`src/rtl/noc_switch_alloc.sv`:
```
// Five-port wormhole switch allocator: round-robin head arbitration per output,
// packet lock until tail, zero-cycle combinational grants from registered state.
module noc_switch_alloc (
  input  logic       clk,
  input  logic       rst,
  input  logic [4:0] req_valid_i,
  input  logic [2:0] req_port_addr1_i,
  input  logic [2:0] req_port_addr2_i,
  input  logic [2:0] req_port_addr3_i,
  input  logic [2:0] req_port_addr4_i,
  input  logic [2:0] req_port_addr5_i,
  input  logic [4:0] head_i,
  input  logic [4:0] tail_i,
  input  logic [4:0] out_ready_i,
  output logic [4:0] gnt_o,
  output logic [2:0] req_port_addr1_o,
  output logic [2:0] req_port_addr2_o,
  output logic [2:0] req_port_addr3_o,
  output logic [2:0] req_port_addr4_o,
  output logic [2:0] req_port_addr5_o,
  output logic [4:0] lock_o
);

  localparam int unsigned NP = 5;
  localparam int unsigned AW = 3;
  localparam logic [AW-1:0] NONE = 3'b111;

  logic [AW-1:0] addr [NP];
  logic [NP-1:0] locked_q, locked_n;
  logic [AW-1:0] owner_q [NP];
  logic [AW-1:0] owner_n [NP];
  logic [AW-1:0] ptr_q [NP];
  logic [AW-1:0] ptr_n [NP];
  logic [NP-1:0] grant_vld;
  logic [AW-1:0] grant_idx [NP];
  logic [AW:0]   cand;
  logic [AW-1:0] idx;

  assign addr[0] = req_port_addr1_i;
  assign addr[1] = req_port_addr2_i;
  assign addr[2] = req_port_addr3_i;
  assign addr[3] = req_port_addr4_i;
  assign addr[4] = req_port_addr5_i;

  // Per-output grant: locked outputs serve only their owner, idle ones round-robin over heads.
  always_comb begin
    grant_vld = '0;
    cand      = '0;
    idx       = '0;
    for (int o = 0; o < NP; o++) begin
      grant_idx[o] = NONE;
    end
    for (int o = 0; o < NP; o++) begin
      if (!rst && out_ready_i[o]) begin
        if (locked_q[o]) begin
          if (req_valid_i[owner_q[o]] && (addr[owner_q[o]] == AW'(o))) begin
            grant_vld[o] = 1'b1;
            grant_idx[o] = owner_q[o];
          end
        end else begin
          for (int k = 0; k < NP; k++) begin
            cand = {1'b0, ptr_q[o]} + (AW+1)'(k);
            if (cand >= (AW+1)'(NP)) cand = cand - (AW+1)'(NP);
            idx = cand[AW-1:0];
            if (!grant_vld[o] && req_valid_i[idx] && head_i[idx] &&
                (addr[idx] == AW'(o))) begin
              grant_vld[o] = 1'b1;
              grant_idx[o] = idx;
            end
          end
        end
      end
    end
  end

  // Lock, owner and pointer updates driven by this cycle's grants.
  always_comb begin
    locked_n = locked_q;
    for (int o = 0; o < NP; o++) begin
      owner_n[o] = owner_q[o];
      ptr_n[o]   = ptr_q[o];
    end
    for (int o = 0; o < NP; o++) begin
      if (grant_vld[o]) begin
        if (locked_q[o]) begin
          if (tail_i[owner_q[o]]) locked_n[o] = 1'b0;
        end else begin
          locked_n[o] = ~tail_i[grant_idx[o]];
          owner_n[o]  = grant_idx[o];
          ptr_n[o]    = (grant_idx[o] == AW'(NP-1)) ? '0 : grant_idx[o] + AW'(1);
        end
      end
    end
  end

  always_ff @(posedge clk) begin
    if (rst) begin
      locked_q <= '0;
      for (int o = 0; o < NP; o++) begin
        owner_q[o] <= '0;
        ptr_q[o]   <= '0;
      end
    end else begin
      locked_q <= locked_n;
      for (int o = 0; o < NP; o++) begin
        owner_q[o] <= owner_n[o];
        ptr_q[o]   <= ptr_n[o];
      end
    end
  end

  always_comb begin
    gnt_o = '0;
    for (int i = 0; i < NP; i++) begin
      for (int o = 0; o < NP; o++) begin
        if (grant_vld[o] && (grant_idx[o] == AW'(i))) gnt_o[i] = 1'b1;
      end
    end
  end

  assign req_port_addr1_o = grant_idx[0];
  assign req_port_addr2_o = grant_idx[1];
  assign req_port_addr3_o = grant_idx[2];
  assign req_port_addr4_o = grant_idx[3];
  assign req_port_addr5_o = grant_idx[4];
  assign lock_o           = rst ? '0 : locked_q;

endmodule

```
`config.mk`:
```
export PLATFORM = ihp-sg13g2
export DESIGN_NAME = noc_switch_alloc
export DESIGN_NICKNAME = d
export VERILOG_FILES = /design/src/rtl/noc_switch_alloc.sv
export SDC_FILE = /design/constraint.sdc
export NUM_CORES = 1
export LEC_CHECK = 0
export ABC_CLOCK_PERIOD_IN_PS = 5000
export BUFFER_PORTS_ARGS = -buffer_cell sg13g2_buf_2
export CAP_MARGIN = 15
export CORE_AREA = 18 18 219 222
export DETAILED_ROUTE_END_ITERATION = 6
export DIE_AREA = 0 0 237 240
export SLEW_MARGIN = 20
export SYNTH_ARGS = -nofsm -noshare
export SYNTH_HDL_FRONTEND = slang
export SYNTH_SLANG_ARGS = --single-unit
export TNS_END_PERCENT = 5
```
`constraint.sdc`:
```
create_clock -name clk -period 5 [get_ports clk]
set_input_delay 0.5 -clock clk [delete_from_list [all_inputs] [get_ports clk]]
set_output_delay 0.5 -clock clk [all_outputs]
set_load 0.02 [all_outputs]
```
==> results of run 1 <==
[area by class of cell]
cell class | count | area [sq um] | area share [%]
Sequential cell | 35 | 1715 | 10.62
Clock buffer | 9 | 212.3 | 1.315
Multi-Input combinational cell | 1188 | 12130 | 75.17
Tie cell | 35 | 254.0 | 1.574
Timing Repair Buffer | 185 | 1453 | 9.003
Clock inverter | 5 | 27.22 | 0.1686
Inverter | 63 | 346.6 | 2.147
[power by group]
part	switching (mW)	total, mW	internal, mW
Sequential	0.0104	0.402	0.392
Clock	0.106	0.242	0.135
Combinational	0.194	0.301	0.107
[cell usage in the layout (no fill, tap or decap), drive strengths merged, types with 45 or more instances in the layout]
master,count
nor2,158
a22oi,50
o21ai,123
nor3,73
and2,52
a221oi,53
nand3,86
nand2,129
inv,68
nor2b,45
a21oi,101
nand4,50
buf,194
[worst max path at each step]
stage	start	slack [ns]	cells past startpoint	end
after global routing	req_port_addr4_i[0]	0.92	16	gnt_o[2]
after detailed placement	req_port_addr4_i[0]	1.20	16	gnt_o[2]
after CTS	req_port_addr4_i[0]	1.21	16	gnt_o[2]
after floorplan	req_port_addr4_i[2]	2.03	16	gnt_o[4]
after global placement	req_port_addr4_i[0]	1.22	16	gnt_o[2]
final	req_port_addr4_i[0]	1.05	16	gnt_o[2]
[metrics by stage]
| step | std cells | total power, mW | setup slack [ns] | cell area, sq um |
|---|---|---|---|---|
| after global routing | 1520 | 0.9855 | 0.9231 | 16140 |
| after CTS | 1520 | 0.9391 | 1.205 | 16140 |
| after detailed placement | 1506 | 0.6968 | 1.204 | 15900 |
| after floorplan | 1490 | 0.6225 | 2.032 | 16100 |
| after global placement | 1506 | 0.6950 | 1.223 | 15900 |
| final | 1520 | 0.9459 | 1.049 | 16140 |
[flip-flops by register name, summed over array words and instances (netlist names)]
register	cells
owner_q	15
ptr_q	15
locked_q	5
[metal layers]
layer   vias up  part of all wire (%)
Metal5        -                  0.65
Metal2     5303                    44
Metal4       28                   9.6
Metal1     5325                     -
Metal3      747                    46
[cell usage after synthesis, drive strengths merged (45+ instances only)]
cell and n:
inv 63, nor2b 45, nand2 129, nand3 86, a22oi 50, and2 52, nand4 50, nor2 158
buf 169, a221oi 53, a21oi 101, o21ai 123, nor3 73
[logic make-up after synthesis]
group	synth area share, %
flops	10.81
mux	7.382
buf+inv	12.61
simple gates	44.04
other cells	0.04578
compound gates	24.28
xor+xnor	0.8240
[worst max-delay path, stage by stage]
cell and delay (ns):
buf_2 0.12, buf_1 0.22, nand3_1 0.43, o21ai_1 0.26, nand2_1 0.17, nand2_1 0.08, a221oi_1 0.16, buf_1 0.18
or4_1 0.23, nand3_1 0.07, and2_1 0.14, buf_1 0.17, nor3_1 0.12, a21oi_1 0.21, nand4_1 0.24, buf_2 0.16
==> results.tsv, run 1 <==
metric	value	unit
gpl congestion	0.5750	
hold crit path type	reg -> reg	
DR WL Metal3	22220	microns
largest net degree at the start of global routing	9	
first-pass GRT wire length	73060	microns
CTS max path bufs	2	
CTS tree	done	
final period utilization	79.01	%
startpoint types	primary input	
final number of setup-violating endpoints	0	
pins over their fanout limit	0	
fin. max-slew vios	0	
die area	56880	sq um
Ys Warns	3	
initial antenna violation count	0	
Metal3 Track Usage GR	18.29	%
TritonCTS buffer count	9	
ys flop type	dfrbpq_1	
Iteration-0 DRC Markers	1225	
FMAX	253.1	MHz
vias in the first global route	10747	
Metal4 Resource Use GR	1.070	%
area grow syn2layout	1.808	%
Power per Cell Area	58.60	nW/um^2
data required time at the worst endpoint	4.50	ns
Metal4 wire length	4663	microns
crit path capture type	output pin	
Area contributors post-synth	dfrbpq_1, nor2_1, o21ai_1, nand2_1, a21oi_1	
Fillers	2753	
First-pass DRT Iterations	7	
flops & latches, synth	35	
GR peak layer	Metal2	
final wirelength	48520	microns
Syn Std Cell Area	15860	sq um
Total Negative Setup Slacks	0	ns
gr ovfl total	0	
clock-pin transition on the worst setup and hold timing paths	0.03	ns
DPL Wire Length	39640	microns
Post-DRT Antenna Nets	0	
Ports	62	
final number of hold-violating endpoints	0	
GRT Overall Usage	10.90	%
Max-slew headroom	82.74	%
post-synth top area cell	dfrbpq_1	
Worst-Margin Slew	0.4327	ns
tap cells	0	
HP Start	ptr_q[0][11]	
worst hold path endpoint	ptr_q[0][11]	
row cnt	53	
Routed wire per std cell	31.92	microns
Yosys cell types	38	
run status	complete, no violations	
Post-route DRC	0	
Reg2Reg Setup Slack	1.95	ns
RR Endpoint	ptr_q[0][2]	
DR vias/cell	7.502	
Yosys top cell area share	10.81	%
Worst-Skew Late Latency	0.18	ns
worst-path maximum fanout	8	
register area share after synthesis	10.81	%
CTS root buffer	buf_8	
r2r startpoint	ptr_q[0][1]	
Synth Area per Inst	10.89	sq um
WL Metal2	21320	microns
WP data arrival	3.45	ns
ant diodes	0	
via count	11403	
Pleak	1526	nW
RSZ-0062 raised after global routing	no	
Port Buffers	61	
Post-CTS Hold Buffers	0	
CTS-repair resized insts	0	
# nets final	1554	
WHS	0.3452	ns
ratio of cells with drive above 1 in the final layout	5.987	%
Max Cap Viol	0	
maximum vdd drop	2.849	mV
Metal2 Resource Use GR	24.69	%
DIE HEIGHT	240	microns
Hold Path Depth	2	
Register-to-Register Path Depth	14	
Post-Syn Instances	1456	
setup bufs post-CTS	0	
Die Wd	237	microns
Initial Utilization	39.45	%
Setup Skew	0.002029	ns
Core Area	40200	sq um
Min Clock Period, post-route	3.951	ns
post-route core utilization	40.16	%
CTS sink cnt	35	
H-tree depth	3	
Setup CP Type	in -> out	
Power figures use the tool's default switching activity.
==> run 2, diff against run 1 <==
ABC_CLOCK_PERIOD_IN_PS = 3900   (was 5000)
clock period = 3.9 ns   (was 5 ns; I/O delays follow)
==> run 2 against run 1 <==
  * Register-to-register slack worse by 0.86 ns
  * First-iteration DRC count shrank 12%
  * Core utilization hardly changed
  * Worst hold slack got worse by 0.022 ns
  * Cell area increased by 0.12%
  * Flip-flop and latch count unchanged
  * Routed wire length rose by 0.11%
  * Sequential share of layout area about the same
  * Critical endpoint is now gnt_o[0]
==> results.tsv, run 2 (synthesis results as in run 1) <==
metric	value	unit
run status	complete, no violations	
Total Negative Setup Slacks	0	ns
# nets final	1556	
Metal2 Resource Use GR	25.06	%
clock-pin transition on the worst setup and hold timing paths	0.03	ns
RR Endpoint	ptr_q[0][14]	
Worst-Skew Late Latency	0.19	ns
CTS max path bufs	2	
HP Start	ptr_q[0][11]	
pins over their fanout limit	0	
Port Buffers	61	
slowest CP cell	nand3_1	
crit path capture type	output pin	
Max-slew headroom	81.52	%
register share of total power	42.8	%
top flop regs	owner_q: 15 flops, ptr_q: 15 flops, locked_q: 5 flops	
maximum vdd drop	2.650	mV
Pint	0.8141	mW
Non-Filler Instances	1522	
Pleak	1530	nW
worst hold path endpoint	ptr_q[0][11]	
commonest non-fill, non-tap cell in the layout	nor2_1	
CTS root buffer	buf_8	
Max Cap Viol	0	
Ports	62	
RSZ-0062 raised after global routing	no	
r2r startpoint	ptr_q[0][13]	
Setup Skew	0.008184	ns
DPL Wire Length	39800	microns
vias in the first global route	10727	
DIE HEIGHT	240	microns
fin. max-slew vios	0	
Max stage delay on crit path	0.36	ns
Metal4 Resource Use GR	0.9349	%
CTS-repair resized insts	0	
area grow syn2layout	1.934	%
Post-CTS Hold Buffers	0	
Post-DRT Antenna Nets	0	
Net Sw Frac	32.42	%
Register-to-Register Path Depth	12	
Psw	0.3913	mW
Final WS setup	0.4173	ns
crit-path most repeated cell	nand3_1	
pre-CTS setup slack	0.5310	ns
TritonCTS buffer count	9	
Hold Path Depth	2	
WP data arrival	3.09	ns
H-tree depth	3	
ratio of cells with drive above 1 in the final layout	6.176	%
GRT Overall Usage	10.93	%
CP Cell Sequence	buf_2 -> buf_1 -> nand3_1 -> o21ai_1 -> o21ai_1 -> a221oi_1 -> or4_1 -> nand3_1 -> nand3_1 -> and2_1 -> buf_1 -> nor2_1 -> a22oi_1 -> nand4_1 -> buf_2	
die area	56880	sq um
Worst-Margin Slew	0.4635	ns
DR vias/cell	7.554	
CTS sink cnt	35	
first-pass GRT wire length	73320	microns
Iteration-0 DRC Markers	1084	
Setup CP Type	in -> out	
ant diodes	0	
final number of setup-violating endpoints	0	
Routed wire per std cell	31.92	microns
row cnt	53	
data required time at the worst endpoint	3.51	ns
CTS tree	done	
Reg2Reg Setup Slack	1.09	ns
Clock Power Share	25.2	%
Final Power	1.207	mW
tap cells	0	
First-pass DRT Iterations	5	
worst-path maximum fanout	8	
initial antenna violation count	0	
final wirelength	48580	microns
Power per Cell Area	74.67	nW/um^2
final number of hold-violating endpoints	0	
Core Area	40200	sq um
Die Wd	237	microns
Cells after DPL	1508	
FMAX	287.1	MHz
Metal3 Track Usage GR	18.24	%
hold crit path type	reg -> reg	
post-route core utilization	40.21	%
Min Clock Period, post-route	3.483	ns
Post-route DRC	0	
GR peak layer	Metal2	
Initial Utilization	39.45	%
largest net degree at the start of global routing	9	
gpl congestion	0.5724	
gr ovfl total	0	
highest-count cells in the layout ignoring fill and taps	nor2_1, nand2_1, o21ai_1, buf_1, a21oi_1	
startpoint types	primary input	
via count	11497	
Logic pwr share	32.0	%
setup bufs post-CTS	0	
final period utilization	89.30	%
-- run 2: cell types whose count changed in the layout (fill, tap and decap cells not counted), sizes merged --
cell,previous run,this run
buf,194,196
-- run 2: worst max-delay path by stage --
stage | to | slack [ns] | from | depth (start not counted)
2_1_floorplan | gnt_o[4] | 1.15 | req_port_addr4_i[2] | 16
3_3_place_gp | gnt_o[0] | 0.51 | head_i[2] | 15
3_5_place_dp | gnt_o[0] | 0.53 | req_port_addr2_i[0] | 16
4_1_cts | gnt_o[0] | 0.52 | req_port_addr2_i[0] | 16
5_1_grt | gnt_o[0] | 0.19 | req_port_addr3_i[0] | 15
6_report | gnt_o[0] | 0.42 | req_port_addr3_i[0] | 15
-- run 2: power by group through the flow --
stage | logic (mW) | registers [mW] | clock network, mW
finish | 0.386 | 0.516 | 0.304
global route | 0.417 | 0.517 | 0.325
CTS | 0.376 | 0.516 | 0.308
detailed placement | 0.374 | 0.521 | 0
global placement | 0.371 | 0.521 | 0
floorplan | 0.288 | 0.510 | 0
-- run 2: stage by stage --
stage                     hold slack, ns  cell area [sq um]
final                             0.3234              16160
after global placement            0.3200              15920
after global routing              0.3565              16160
after detailed placement          0.3207              15920
after CTS                         0.3290              16160
after floorplan                   0.3088              16100
-- run 2: layout make-up --
class / count / area [sq um]
fillers: 2752 / 24030
repair buffers: 187 / 1473
inverters: 63 / 346.6
clock inverters: 5 / 27.22
clock buffers: 9 / 212.3
tie cells: 35 / 254.0
flip-flops and latches: 35 / 1715
multi-input cells: 1188 / 12130
-- run 2: per-layer routing --
metal	vias up	wire length, microns
Metal4	35	4860
Metal5	-	473
Metal3	814	22160
Metal1	5324	-
Metal2	5324	21080
-- run 2: critical path, delay by kind of cell --
kind                   cells  cell delay, ns
buffers and inverters      4            0.61
AOI/OAI and AO/OA          4            0.99
and+or+nand+nor            7            1.11
==> run 3, diff against run 2 <==
PLACE_DENSITY_LB_ADDON = 0.08   (was unset)
==> run 3 against run 2 <==
  * Global-route usage is 1.1 points higher
  * Routed wire length up 8.8%
  * Sequential share of layout area hardly changed
  * Clock power is 5% higher
  * Power up 1.9%
  * Combinational power is 2% higher
  * Cell area increased by 0.39%
  * Flip-flop and latch count unchanged
  * Register-to-register slack worse by 0.24 ns
  * Fmax fell by 2.6%
  * Via count shrank 1.3%
==> results.tsv, run 3 (synthesis results as in run 1) <==
metric	value	unit
run status	complete, no violations	
CTS max path bufs	2	
highest-count cells in the layout ignoring fill and taps	nor2_1, buf_1, nand2_1	
CTS-repair resized insts	0	
fin. max-slew vios	0	
setup bufs post-CTS	0	
Total Negative Setup Slacks	0	ns
pins over their fanout limit	0	
WP data arrival	3.18	ns
Max-slew headroom	81.22	%
Fillers	2805	
Min Clock Period, post-route	3.575	ns
Ports	62	
Worst-Margin Slew	0.4709	ns
final wirelength	52850	microns
CTS tree	done	
hold crit path type	reg -> reg	
Core Area	40200	sq um
tap cells	0	
# nets final	1565	
Post-CTS Hold Buffers	0	
row cnt	53	
final number of hold-violating endpoints	0	
RSZ-0062 raised after global routing	no	
First-pass DRT Iterations	5	
Die Wd	237	microns
TritonCTS buffer count	9	
final number of setup-violating endpoints	0	
CTS root buffer	buf_8	
post-route core utilization	40.37	%
Setup Skew	0.008915	ns
data required time at the worst endpoint	3.51	ns
crit path capture type	output pin	
startpoint types	flop	
Iteration-0 DRC Markers	954	
Multi-input gate area	12130	sq um
Port Buffers	61	
Post-DRT Antenna Nets	0	
gpl congestion	0.5260	
worst-path maximum fanout	8	
DIE HEIGHT	240	microns
vias in the first global route	10911	
register area	1715	sq um
via count	11350	
Pleak	1508	nW
DR vias/cell	7.413	
H-tree depth	3	
HP Start	ptr_q[0][0]	
initial antenna violation count	0	
GRT Overall Usage	12.01	%
area grow syn2layout	2.334	%
r2r startpoint	ptr_q[0][1]	
Initial Utilization	39.45	%
FMAX	279.7	MHz
gr ovfl total	0	
Max Cap Viol	0	
commonest non-fill, non-tap cell in the layout	nor2_1	
DPL Wire Length	43150	microns
clock-pin transition on the worst setup and hold timing paths	0.03	ns
Worst-Skew Late Latency	0.19	ns
Reg2Reg Setup Slack	0.85	ns
final period utilization	91.66	%
maximum vdd drop	2.084	mV
ant diodes	0	
Post-route DRC	0	
die area	56880	sq um
CTS sink cnt	35	
Setup CP Type	reg -> out	
worst setup path start	ptr_q[0][1]	
first-pass GRT wire length	78620	microns
top flop regs	owner_q: 15 flops, ptr_q: 15 flops, locked_q: 5 flops	
Power per Cell Area	75.82	nW/um^2
ratio of cells with drive above 1 in the final layout	6.074	%
Routed wire per std cell	34.52	microns
largest net degree at the start of global routing	9	
## run 3: changes by cell type in the layout (fill, tap and decap cells not counted), sizes merged
cell | previous run | this run
buf | 196 | 205
## run 3: through the flow
stage	instance area, sq um	hold WS, ns	power (mW)	worst slack, ns	cells
6_report	16230	0.3587	1.230	0.3252	1531
5_1_grt	16230	0.3885	1.288	0.08395	1531
4_1_cts	16230	0.3554	1.224	0.3920	1531
3_5_place_dp	15990	0.3471	0.9056	0.4286	1517
3_3_place_gp	15990	0.3519	0.9086	0.4611	1517
2_1_floorplan	16100	0.3088	0.7980	1.152	1490
## run 3: layer usage
metal	GRT usage [%]	share of wire (%)	routed length (microns)	vias to the layer above
Metal2	27.77	46	24070	5391
Metal5	0	0.24	125	-
Metal4	0.4338	7.0	3694	24
Metal3	20.48	47	24950	596
Metal1	-	-	-	5339
## run 3: critical path, stage by stage (launching register included)
cell      delay, ns
dfrbpq_1       0.22
buf_1          0.18
buf_1          0.17
buf_1          0.17
buf_1          0.14
a21o_1         0.10
a21oi_1        0.11
a221oi_1       0.23
nand4_1        0.33
nor4_1         0.28
or2_1          0.13
a22oi_1        0.16
buf_1          0.17
nor4_2         0.28
a21oi_1        0.11
nand4_1        0.08
buf_2          0.13
## run 3: worst paths after layout
check,to,cells past startpoint
max,gnt_o[3],16
min,ptr_q[0][0],2
max reg2reg,ptr_q[0][2],15
min reg2reg,ptr_q[0][0],2
## run 3: layout make-up
type | count | area share (%)
clock inverter | 5 | 0.1677
clock buffer | 9 | 1.308
inverter | 63 | 2.136
multi-input combinational | 1188 | 74.78
sequential | 35 | 10.57
timing repair buffer | 196 | 9.471
tie | 35 | 1.565
## run 3: power breakdown
| part | internal, mW | switching (mW) | total (mW) |
|---|---|---|---|
| Clock | 0.174 | 0.144 | 0.319 |
| Combinational | 0.139 | 0.257 | 0.395 |
| Sequential | 0.502 | 0.0136 | 0.516 |
